$ cat src/rtl/rtmc_pkg.sv
// Shared types and constants for the rtmc SPI-to-register bridge.
package rtmc_pkg;

    typedef enum logic [2:0] {
        ST_IDLE,
        ST_HDR,
        ST_WDATA,
        ST_WR_WAIT,
        ST_RD_WAIT,
        ST_RDATA,
        ST_DRAIN
    } bridge_state_t;

    localparam int CMD_WR_BIT      = 7;
    localparam int CMD_CLR_BIT     = 6;
    localparam int CMD_BITS        = 8;
    localparam int HDR_BITS        = 16;
    localparam int FRAME_BITS      = 32;
    localparam int ACK_TIMEOUT_DEF = 15;

endpackage

$ cat src/rtl/rtmc_spi_sync.sv
// Two-flop synchronisers for the SPI pins plus sclk edge detection in the clk domain.
module rtmc_spi_sync (
    input  logic clk,
    input  logic rst_n,
    input  logic spi_sclk,
    input  logic spi_cs,
    input  logic spi_mosi,
    output logic sclk_rise,
    output logic sclk_fall,
    output logic cs_n_sync,
    output logic mosi_sync
);

    logic [2:0] sclk_ff;
    logic [1:0] cs_ff;
    logic [1:0] mosi_ff;

    // cs resets to the deasserted level so reset itself never looks like a frame start
    always_ff @(posedge clk) begin
        if (!rst_n) begin
            sclk_ff <= 3'b000;
            cs_ff   <= 2'b11;
            mosi_ff <= 2'b00;
        end else begin
            sclk_ff <= {sclk_ff[1:0], spi_sclk};
            cs_ff   <= {cs_ff[0], spi_cs};
            mosi_ff <= {mosi_ff[0], spi_mosi};
        end
    end

    assign sclk_rise = sclk_ff[1] & ~sclk_ff[2];
    assign sclk_fall = ~sclk_ff[1] & sclk_ff[2];
    assign cs_n_sync = cs_ff[1];
    assign mosi_sync = mosi_ff[1];

endmodule

$ cat src/rtl/rtmc_spi_reg_bridge.sv
// SPI mode-0 peripheral that converts 32-bit cmd/addr/data frames into register-bus strobes.
//
// state    | meaning
// IDLE     | cs high, waiting for a frame
// HDR      | shifting cmd + addr bytes
// WDATA    | shifting 16-bit write data
// WR_WAIT  | reg_wr issued, waiting for ack or timeout
// RD_WAIT  | reg_rd issued, waiting for ack or timeout
// RDATA    | shifting read data out on miso
// DRAIN    | frame done, ignoring extra bits until cs rises
module rtmc_spi_reg_bridge
    import rtmc_pkg::*;
#(
    parameter int ADDR_W      = 8,
    parameter int DATA_W      = 16,
    parameter int ACK_TIMEOUT = ACK_TIMEOUT_DEF
) (
    input  logic              clk,
    input  logic              rst_n,
    input  logic              spi_sclk,
    input  logic              spi_cs,
    input  logic              spi_mosi,
    output logic              spi_miso,
    output logic              spi_miso_oe,
    output logic [ADDR_W-1:0] reg_addr,
    output logic [DATA_W-1:0] reg_wdat,
    output logic              reg_wr,
    output logic              reg_rd,
    input  logic [DATA_W-1:0] reg_rdat,
    input  logic              reg_ack,
    output logic              err,
    output logic              busy
);

    localparam int WAIT_W = $clog2(ACK_TIMEOUT + 1);
    localparam int CNT_W  = 6;

    logic              sclk_rise;
    logic              sclk_fall;
    logic              cs_n_sync;
    logic              mosi_sync;

    bridge_state_t     state;
    logic [CNT_W-1:0]  bit_cnt;
    logic [WAIT_W-1:0] wait_cnt;
    logic [DATA_W-1:0] rx_sr;
    logic [DATA_W-1:0] tx_sr;
    logic [DATA_W-1:0] rx_next;
    logic              cmd_wr;
    logic              ack_expired;

    rtmc_spi_sync u_sync (
        .clk       (clk),
        .rst_n     (rst_n),
        .spi_sclk  (spi_sclk),
        .spi_cs    (spi_cs),
        .spi_mosi  (spi_mosi),
        .sclk_rise (sclk_rise),
        .sclk_fall (sclk_fall),
        .cs_n_sync (cs_n_sync),
        .mosi_sync (mosi_sync)
    );

    assign rx_next     = {rx_sr[DATA_W-2:0], mosi_sync};
    assign ack_expired = (wait_cnt == WAIT_W'(ACK_TIMEOUT));

    always_ff @(posedge clk) begin
        if (!rst_n) begin
            state       <= ST_IDLE;
            bit_cnt     <= '0;
            wait_cnt    <= '0;
            rx_sr       <= '0;
            tx_sr       <= '0;
            cmd_wr      <= 1'b0;
            spi_miso    <= 1'b0;
            spi_miso_oe <= 1'b0;
            reg_addr    <= '0;
            reg_wdat    <= '0;
            reg_wr      <= 1'b0;
            reg_rd      <= 1'b0;
            err         <= 1'b0;
            busy        <= 1'b0;
        end else begin
            reg_wr <= 1'b0;
            reg_rd <= 1'b0;
            if (state != ST_IDLE && cs_n_sync) begin
                state       <= ST_IDLE;
                spi_miso    <= 1'b0;
                spi_miso_oe <= 1'b0;
                busy        <= 1'b0;
            end else begin
                case (state)
                    ST_IDLE: begin
                        if (!cs_n_sync) begin
                            state       <= ST_HDR;
                            bit_cnt     <= '0;
                            rx_sr       <= '0;
                            spi_miso    <= 1'b0;
                            spi_miso_oe <= 1'b1;
                            busy        <= 1'b1;
                        end
                    end
                    ST_HDR: begin
                        if (sclk_rise) begin
                            rx_sr   <= rx_next;
                            bit_cnt <= bit_cnt + 1'b1;
                            if (bit_cnt == CNT_W'(CMD_BITS - 1)) begin
                                cmd_wr <= rx_next[CMD_WR_BIT];
                                if (rx_next[CMD_CLR_BIT]) err <= 1'b0;
                            end
                            if (bit_cnt == CNT_W'(HDR_BITS - 1)) begin
                                reg_addr <= rx_next[ADDR_W-1:0];
                                if (cmd_wr) begin
                                    state <= ST_WDATA;
                                end else begin
                                    reg_rd   <= 1'b1;
                                    wait_cnt <= '0;
                                    state    <= ST_RD_WAIT;
                                end
                            end
                        end
                    end
                    ST_WDATA: begin
                        if (sclk_rise) begin
                            rx_sr   <= rx_next;
                            bit_cnt <= bit_cnt + 1'b1;
                            if (bit_cnt == CNT_W'(FRAME_BITS - 1)) begin
                                reg_wdat <= rx_next;
                                reg_wr   <= 1'b1;
                                wait_cnt <= '0;
                                state    <= ST_WR_WAIT;
                            end
                        end
                    end
                    ST_WR_WAIT: begin
                        if (reg_ack) begin
                            state <= ST_DRAIN;
                        end else if (ack_expired) begin
                            err   <= 1'b1;
                            state <= ST_DRAIN;
                        end else begin
                            wait_cnt <= wait_cnt + 1'b1;
                        end
                    end
                    ST_RD_WAIT: begin
                        if (sclk_rise) bit_cnt <= bit_cnt + 1'b1;
                        if (reg_ack) begin
                            tx_sr    <= reg_rdat;
                            spi_miso <= reg_rdat[DATA_W-1];
                            state    <= ST_RDATA;
                        end else if (ack_expired) begin
                            err      <= 1'b1;
                            tx_sr    <= '0;
                            spi_miso <= 1'b0;
                            state    <= ST_RDATA;
                        end else begin
                            wait_cnt <= wait_cnt + 1'b1;
                        end
                    end
                    ST_RDATA: begin
                        // The fall after the last header bit keeps the MSB already on miso
                        if (sclk_rise) begin
                            bit_cnt <= bit_cnt + 1'b1;
                        end else if (sclk_fall) begin
                            if (bit_cnt >= CNT_W'(FRAME_BITS)) begin
                                spi_miso <= 1'b0;
                                state    <= ST_DRAIN;
                            end else if (bit_cnt > CNT_W'(HDR_BITS)) begin
                                tx_sr    <= {tx_sr[DATA_W-2:0], 1'b0};
                                spi_miso <= tx_sr[DATA_W-2];
                            end
                        end
                    end
                    ST_DRAIN: begin
                        spi_miso <= 1'b0;
                    end
                    default: begin
                        state <= ST_IDLE;
                    end
                endcase
            end
        end
    end

endmodule

$ cat config.mk
export PLATFORM = ihp-sg13g2
export DESIGN_NAME = rtmc_spi_reg_bridge
export DESIGN_NICKNAME = d
export VERILOG_FILES = /design/src/rtl/rtmc_pkg.sv /design/src/rtl/rtmc_spi_sync.sv /design/src/rtl/rtmc_spi_reg_bridge.sv
export SDC_FILE = /design/constraint.sdc
export NUM_CORES = 1
export LEC_CHECK = 0
export BUFFER_PORTS_ARGS = -buffer_cell sg13g2_buf_1
export CAP_MARGIN = 25
export CORE_ASPECT_RATIO = 1.25
export CORE_MARGIN = 20
export CORE_UTILIZATION = 40
export CTS_CLUSTER_SIZE = 7
export DETAILED_ROUTE_END_ITERATION = 12
export GPL_ROUTABILITY_DRIVEN = 1
export PLACE_DENSITY = 0.7
export RECOVER_POWER = 50
export SYNTH_ARGS = -nofsm -noshare
export SYNTH_HDL_FRONTEND = slang
export SYNTH_SLANG_ARGS = --single-unit
$ cat constraint.sdc
create_clock -name clk -period 2.84 [get_ports clk]
set_input_delay 0.426 -clock clk [delete_from_list [all_inputs] [get_ports clk]]
set_output_delay 0.426 -clock clk [all_outputs]
set_load 0.005 [all_outputs]
==> impl_metrics.tcl, run 1 <==
set metrics [dict create \
    syn_inst 491 \
    yosys.area.top_type "dfrbpq_1" \
    yosysMostFrequentCell "nand2_1" \
    ys_top_cells_by_area "dfrbpq_1, nand2_1, a21oi_1" \
    max_freq_ghz 0.501 \
    critPathRequiredTime_ns 3.02 \
    vias_per_cell 5.84 \
    htree_levels 4 \
    synth_common_cells "nand2_1, dfrbpq_1, a21oi_1, o21ai_1, nand3_1" \
    violations "max-fanout violations" \
    route.metal4.wl_um 588 \
    drt_iter0_markers 152 \
    grt_pass1_vias 3651 \
    ys_seq_area_frac 0.517 \
    cts_buffers 17 \
    postCtsHoldBufs 0 \
    path_max_fanout 8 \
    whs_ns 0.264 \
    tritoncts "done" \
    holdCritPathClass "flip-flop to flip-flop" \
    fp.dieArea_um2 31600 \
    nFillCells 1126 \
    period_needed_ns 1.99 \
    rows 40 \
    post-cts-setup-buffers 0 \
    rrSetupSlack_ns 0.85 \
    fin_nets 661 \
    rsz0062_at_grt "false" \
    antenna_found_initial 0 \
    slew_violations 0 \
    post_cts_resized 0 \
    hold_end "u_sync.mosi_ff[1]" \
    post-route-period-util 0.702 \
    syn-cell-area_um2 7580 \
    worst_slew_pin_slew_ns 0.551 \
    max-vdd-ir-drop_mv 8.61 \
    drt_pass1_iterations 4 \
    hpwl_um 11400 \
    yosys_register_bits 80 \
    synth_cell_types 32 \
    min_from "u_sync.mosi_ff[0]" \
    die_w_um 163 \
    power.leakage_nw 619 \
    clock_latency_ns 0.30 \
    start_util 0.408 \
    cap_violations 0 \
    die_y_um 194 \
    routed-wl-metal3_um 5970 \
    grt_max_degree 17 \
    grt_pass1_wl_um 23300 \
    gp_congestion 0.488 \
    post_drt_wl_per_cell_um 22.8 \
    setup_tns_ns 0 \
    antenna_cells 0 \
    crit_path_start_kind "flip-flop" \
    nWellTaps 0 \
    synth_top_cell_area_share 0.517 \
    skew_ns 0.00686 \
    cts_buffer_depth 2 \
    setup_viol 0 \
    cts_root_buf "buf_8" \
    grt_overflow 0 \
    drv_fanout 1 \
    path_clk_slew_ns 0.03 \
    track_usage 0.0650 \
    timing.rr.end "state[0]" \
    coreArea_um2 18600 \
    drive_gt1_frac 0.0298 \
    min_path_cells 1 \
    slew_headroom 0.780 \
    cts_sinks 80 \
    area_growth_pct 21.6 \
    io_pins 52 \
    ff2ff_path_depth 5 \
    metal2Wirelength_um 7990 \
    synth_top_flop_cell "dfrbpq_1" \
    synth.avg_cell_area_um2 15.4 \
    reg2reg_from "bit_cnt[0]" \
    hold_violations 0 \
    ant_nets 0 \
    status "complete, but fails checks" \
    path_class "flip-flop to flip-flop" \
    io_buffers 51 \
    wirelength_um 14600 \
    num_vias 3720 \
    power.density_nw_per_um2 306 \
    yosys_warnings 1 \
    worstPathArrival_ns 2.17 \
    end_kind "flip-flop" \
    drc 0 \
]
## placed cells by master (no fill, tap or decap), drive strengths merged, types with 10 or more instances in the layout
| cell | instances |
|---|---|
| a21o | 18 |
| a21oi | 68 |
| and2 | 14 |
| buf | 110 |
| dfrbpq | 80 |
| inv | 10 |
| nand2 | 100 |
| nand3 | 38 |
| nand4 | 10 |
| nor2 | 17 |
| o21ai | 39 |
| tiehi | 80 |
## layout make-up
| cell class | instances | area [um^2] | share of cell area |
|---|---|---|---|
| flip-flops and latches | 80 | 3920 | 0.425 |
| inverters | 10 | 54.4 | 0.00591 |
| tie cells | 80 | 581 | 0.0630 |
| clock buffers | 17 | 749 | 0.0813 |
| multi-input cells | 357 | 3240 | 0.351 |
| repair buffers | 93 | 675 | 0.0732 |
## stage by stage
step | power, W | utilization | cells | area [um^2] | setup WS [ns]
floorplan | 0.00161 | - | 570 | 8150 | 1.52
global placement | 0.00163 | 0.456 | 620 | 8470 | 0.983
detailed placement | 0.00163 | 0.456 | 620 | 8470 | 0.916
CTS | 0.00284 | 0.496 | 637 | 9220 | 0.909
global route | 0.00290 | 0.496 | 637 | 9220 | 0.778
finish | 0.00282 | 0.496 | 637 | 9220 | 0.846
## per-layer routing
layer,share of wire,vias to the layer above,GRT usage
Metal5,0,-,0
Metal4,0.040,0,0
Metal3,0.41,110,0.0937
Metal2,0.55,1628,0.177
Metal1,-,1982,-
## power breakdown
group	total [W]	switching [W]	internal, W
Clock	0.00120	0.000356	0.000842
Sequential	0.00154	0.00000409	0.00153
Combinational	0.0000876	0.0000620	0.0000255
## state kept, by name, indices dropped and copies added (netlist names), 2 cells and up
register / cells
bit_cnt: 6
reg_addr: 8
reg_wdat: 16
rx_sr: 15
state: 3
tx_sr: 15
u_sync.cs_ff: 2
u_sync.mosi_ff: 2
u_sync.sclk_ff: 3
wait_cnt: 4
## critical path: stages (launching register included)
cell and delay [ns]:
dfrbpq_1 0.25, and4_1 0.27, nand4_1 0.51, a22oi_1 0.40
nand4_1 0.27, mux2_1 0.19
## kinds of logic after synthesis
family / share of synthesized area
compound gates: 0.166
xor+xnor: 0.00383
buf+inv: 0.0548
flops: 0.517
mux: 0.00479
other cells: 0.000957
simple gates: 0.253
## how the worst max path moves through the flow
stage          startpoint  depth (start not counted)  slack (ns)  endpoint
2_1_floorplan  bit_cnt[0]                          8        1.52  state[0]
3_3_place_gp   bit_cnt[2]                          5        0.98  state[0]
3_5_place_dp   bit_cnt[0]                          5        0.92  state[0]
4_1_cts        bit_cnt[0]                          5        0.91  state[0]
5_1_grt        bit_cnt[0]                          5        0.78  state[1]
6_report       bit_cnt[0]                          5        0.85  state[0]
Power figures use the tool's default switching activity.
==> inputs of run 2 (changes only) <==
- clock period: 2.84 -> 2 ns (I/O delays scaled with it)
==> run 2 against run 1 <==
  * Final area is 0.12% higher
  * Via count decreased by 0.32%
  * Critical path type unchanged
  * Non-clock buffer count is 1 higher
  * The run still ends with max-fanout violations unresolved
==> impl_metrics.tcl, run 2 (synthesized netlist as in run 1, its figures left out) <==
set metrics [dict create \
    layout_common_cells "nand2_1, buf_1, dfrbpq_1, tiehi, a21oi_1" \
    status "complete, but fails checks" \
    io_pins 52 \
    min_from "spi_mosi" \
    crit_path_start_kind "flip-flop" \
    path_class "flip-flop to flip-flop" \
    coreArea_um2 18600 \
    antenna_cells 0 \
    post_cts_resized 0 \
    postCtsHoldBufs 0 \
    slew_violations 0 \
    regMostFlops "reg_wdat" \
    post-cts-setup-buffers 0 \
    worst_slew_pin_slew_ns 0.423 \
    io_buffers 51 \
    final_common_cell "nand2_1" \
    setup_tns_ns 0 \
    max-vdd-ir-drop_mv 7.43 \
    drc 0 \
    drt_pass1_iterations 4 \
    drt_iter0_markers 172 \
    nFillCells 1107 \
    num_vias 3708 \
    cap_violations 0 \
    clock_latency_ns 0.30 \
    grt_overflow 0 \
    wirelength_um 14300 \
    cts_buffers 17 \
    track_usage 0.0643 \
    holdCritPathClass "input pin to flip-flop" \
    slew_headroom 0.831 \
    cts_root_buf "buf_8" \
    htree_levels 4 \
    fp.dieArea_um2 31600 \
    die_y_um 194 \
    die_w_um 163 \
    nWellTaps 0 \
    post-route-period-util 0.801 \
    path_clk_slew_ns 0.03 \
    power.density_nw_per_um2 434 \
    max_freq_ghz 0.624 \
    hold_violations 0 \
    area_growth_pct 21.7 \
    rrSetupSlack_ns 0.40 \
    worstPathArrival_ns 1.77 \
    design_power_total_w 0.00400 \
    hpwl_um 11300 \
    violations "max-fanout violations" \
    crit_chain "buf_1 -> buf_1 -> nand3b_1 -> nor2_2 -> buf_1 -> nand2_1 -> a21oi_1" \
    hold_end "u_sync.mosi_ff[0]" \
    drive_gt1_frac 0.0329 \
    slowest_stage "nand3b_1" \
    critPathRequiredTime_ns 2.16 \
    tritoncts "done" \
    grt_max_degree 17 \
    path_max_fanout 8 \
    grt_pass1_wl_um 23000 \
    rows 40 \
    ant_nets 0 \
    drv_fanout 1 \
    top_regs "reg_wdat: 16 flops, rx_sr: 15 flops, tx_sr: 15 flops" \
    antenna_found_initial 0 \
    reg2reg_from "state[1]" \
    start_util 0.408 \
    ff2ff_path_depth 7 \
    vias_per_cell 5.81 \
    gp_congestion 0.491 \
    crit_top_cell "buf_1" \
    cp_slowest_stage_delay_ns 0.35 \
    largest_register_ffs 16 \
    end_kind "flip-flop" \
    setup_viol 0 \
    power.leakage_nw 622 \
    cts_sinks 80 \
    timing.rr.end "reg_wdat[9]" \
    skew_ns 0.00378 \
    min_path_cells 2 \
    cts_buffer_depth 2 \
    period_needed_ns 1.60 \
    grt_pass1_vias 3659 \
    fin_nets 662 \
    rsz0062_at_grt "false" \
    post_drt_wl_per_cell_um 22.4 \
]
==> run 2: cell types whose count changed in the layout (fill, tap and decap cells not counted) <==
| cell | before | now |
|---|---|---|
| buf_2 | 0 | 2 |
| buf_1 | 93 | 92 |
==> run 2: how the worst max path moves through the flow <==
stage	startpoint	to	slack, ns	cells after the start
global route	state[1]	reg_wdat[9]	0.18	7
finish	state[1]	reg_wdat[9]	0.40	7
CTS	state[0]	reg_wdat[9]	0.41	7
floorplan	bit_cnt[0]	state[0]	0.68	8
global placement	bit_cnt[0]	state[0]	0.48	5
detailed placement	state[0]	reg_wdat[9]	0.43	7
==> run 2: power breakdown <==
part | total [W] | internal (W) | switching [W]
Combinational | 0.000124 | 0.0000367 | 0.0000870
Sequential | 0.00218 | 0.00217 | 0.00000600
Clock | 0.00170 | 0.00120 | 0.000502
==> run 2: per-stage QoR <==
| stage | std cells | area [um^2] | utilization | hold slack, ns | setup slack, ns |
|---|---|---|---|---|---|
| after floorplan | 570 | 8150 | - | 0.249 | 0.682 |
| after global placement | 621 | 8480 | 0.456 | 0.252 | 0.482 |
| after detailed placement | 621 | 8480 | 0.456 | 0.253 | 0.427 |
| after CTS | 638 | 9230 | 0.497 | 0.141 | 0.408 |
| after global routing | 638 | 9230 | 0.497 | 0.138 | 0.180 |
| final | 638 | 9230 | 0.497 | 0.153 | 0.397 |
==> run 2: cell type report <==
class / instances / area (um^2) / share of cell area
repair buffers: 94 / 686 / 0.0743
clock buffers: 17 / 749 / 0.0812
tie cells: 80 / 581 / 0.0629
flip-flops and latches: 80 / 3920 / 0.425
multi-input cells: 357 / 3240 / 0.351
inverters: 10 / 54.4 / 0.00590
==> run 2: layer usage <==
metal   share of wire  routed length [um]  vias to the layer above  track usage
Metal1              -                   -                     1976            -
Metal2           0.55                7830                     1651        0.169
Metal3           0.42                5990                       81       0.0959
Metal4          0.035                 500                        0      0.00102
Metal5              0                   0                        -            0
==> run 2: worst max-delay path, delay by kind of cell, from the launching register on <==
family | cells | cell delay (ns)
buf+inv | 3 | 0.57
simple gates | 3 | 0.58
flops | 1 | 0.23
compound gates | 1 | 0.09
==> inputs of run 3 (changes only) <==
- PLACE_DENSITY: 0.7 -> 0.73
- clock period: 2 -> 1.3 ns (I/O delays scaled with it)
==> run 3 against run 2 <==
  * The flow still finishes with violations (max-fanout violations)
  * Clock power increased by 54%
  * Fmax increased by 24%
  * Hold slack got worse by 0.10 ns
  * Via count increased by 3.7%
  * First-iteration DRC count increased by 62%
  * Register-to-register slack got worse by 0.39 ns
  * Wire length increased by 5.6%
  * Count of clock-buffer cells in the layout unchanged
  * Sequential power increased by 54%
  * Combinational power increased by 66%
  * Power increased by 54%
  * Final area increased by 4.5%
==> impl_metrics.tcl, run 3 (synthesized netlist as in run 1, its figures left out) <==
set metrics [dict create \
    path_clk_slew_ns 0.03 \
    rows 40 \
    track_usage 0.0670 \
    num_vias 3847 \
    drive_gt1_frac 0.0710 \
    holdCritPathClass "input pin to flip-flop" \
    cap_violations 0 \
    slowest_stage "and4_1" \
    top_usage_layer "Metal2" \
    max_freq_ghz 0.776 \
    wirelength_um 15100 \
    cts_root_buf "buf_8" \
    antenna_found_initial 0 \
    cts_buffer_depth 2 \
    slew_violations 0 \
    grt_max_degree 17 \
    crit_top_cell "nand4_1" \
    largest_register_ffs 16 \
    timing.rr.end "state[0]" \
    reg2reg_from "bit_cnt[2]" \
    setup_viol 0 \
    worst_slew_pin_slew_ns 0.255 \
    critPathRequiredTime_ns 1.48 \
    min_from "spi_mosi" \
    grt_overflow 0 \
    switching_share 0.149 \
    gp_congestion 0.496 \
    period_needed_ns 1.29 \
    slew_headroom 0.898 \
    htree_levels 4 \
    path_class "flip-flop to flip-flop" \
    skew_ns 0.00588 \
    max-vdd-ir-drop_mv 15.0 \
    hold_end "u_sync.mosi_ff[0]" \
    clock_latency_ns 0.29 \
    vias_per_cell 5.69 \
    grt_pass1_vias 3830 \
    grt_use_metal2 0.179 \
    cts_sinks 80 \
    route.metal4.wl_um 626 \
    power.leakage_nw 599 \
    end_kind "flip-flop" \
    io_pins 52 \
    nWellTaps 0 \
    post_drt_wl_per_cell_um 22.4 \
    design_power_total_w 0.00617 \
    crit_path_start_kind "flip-flop" \
    drc 0 \
    combPwrFrac 0.033 \
    io_buffers 51 \
    clkPwrFrac 0.423 \
    top_regs "reg_wdat: 16 flops, rx_sr: 15 flops, tx_sr: 15 flops" \
    ff2ff_path_depth 7 \
    post-route-period-util 0.991 \
    grt_pass1_wl_um 24000 \
    drv_fanout 1 \
    antenna_cells 0 \
    routed-wl-metal3_um 6220 \
    metal2Wirelength_um 8280 \
    cp_slowest_stage_delay_ns 0.21 \
    whs_ns 0.0519 \
    fp.dieArea_um2 31600 \
    p_int_w 0.00525 \
    hpwl_um 11900 \
    ant_nets 0 \
    die_w_um 163 \
    hold_violations 0 \
    drt_iter0_markers 279 \
    pwr-share-seq 0.544 \
    start_util 0.408 \
    die_y_um 194 \
    status "complete, but fails checks" \
    p_sw_w 0.000919 \
    layout_common_cells "buf_1, nand2_1, tiehi, dfrbpq_1, a21oi_1" \
    crit_chain "and4_1 -> nand4_1 -> buf_1 -> a22oi_1 -> nand4_1 -> buf_2 -> mux2_1" \
    cts_buffers 17 \
    drt_pass1_iterations 4 \
    final_common_cell "buf_1" \
    tritoncts "done" \
    metal3_usage 0.0974 \
    violations "max-fanout violations" \
    grtUsagemetal4 0.00205 \
    power.density_nw_per_um2 640 \
    regMostFlops "reg_wdat" \
    path_max_fanout 4 \
    area_growth_pct 27.2 \
    fin_nets 700 \
    coreArea_um2 18600 \
    rsz0062_at_grt "true" \
    rrSetupSlack_ns 0.01 \
    min_path_cells 2 \
    worstPathArrival_ns 1.46 \
]
run 3: final cells by class:
cell class	instances	area, um^2
fillers	1088	8940
flip-flops and latches	80	3930
multi-input cells	357	3270
repair buffers	132	1070
clock buffers	17	749
tie cells	80	581
inverters	10	54.4
run 3: worst max path at each step:
stage	startpoint	to	depth (start not counted)
3_5_place_dp	bit_cnt[0]	tx_sr[12]	6
5_1_grt	bit_cnt[2]	state[0]	7
4_1_cts	bit_cnt[0]	reg_wdat[9]	7
2_1_floorplan	bit_cnt[0]	state[0]	8
3_3_place_gp	bit_cnt[0]	tx_sr[2]	6
6_report	bit_cnt[2]	state[0]	7
run 3: repair_timing:
action                                  CTS  global route
hold buffers                              0             0
pin swaps                                 0             7
endpoints found under the setup margin   23            51
resized for setup                         2            19
setup buffers                             0            10
run 3: metrics by stage:
stage | setup TNS [ns] | setup slack (ns) | util | instance area [um^2] | cells
final | 0 | 0.0122 | 0.519 | 9640 | 676
after global routing | -0.455 | -0.0537 | 0.519 | 9640 | 676
after CTS | -0.0401 | -0.0401 | 0.511 | 9500 | 668
after detailed placement | -0.241 | -0.0465 | 0.470 | 8730 | 651
after global placement | 0 | 0.0233 | 0.470 | 8730 | 651
after floorplan | 0 | 0.00382 | - | 8150 | 570
run 3: power by group through the flow:
stage / Combinational [W] / Sequential (W) / Clock (W)
after floorplan: 0.000135 / 0.00338 / 0
after global placement: 0.000192 / 0.00338 / 0
after detailed placement: 0.000197 / 0.00338 / 0
after CTS: 0.000198 / 0.00335 / 0.00267
after global routing: 0.000230 / 0.00336 / 0.00276
final: 0.000206 / 0.00336 / 0.00261
run 3: critical path: cells and delay by family, from the launching register on:
kind            cells  cell delay [ns]
flops               1             0.19
compound gates      1             0.14
simple gates        3             0.49
buf+inv             2             0.22
mux                 1             0.13
run 3: metal layers:
metal   share of wire  vias up
Metal4          0.041        0
Metal2           0.55     1704
Metal5              0        -
Metal1              -     2050
Metal3           0.41       93
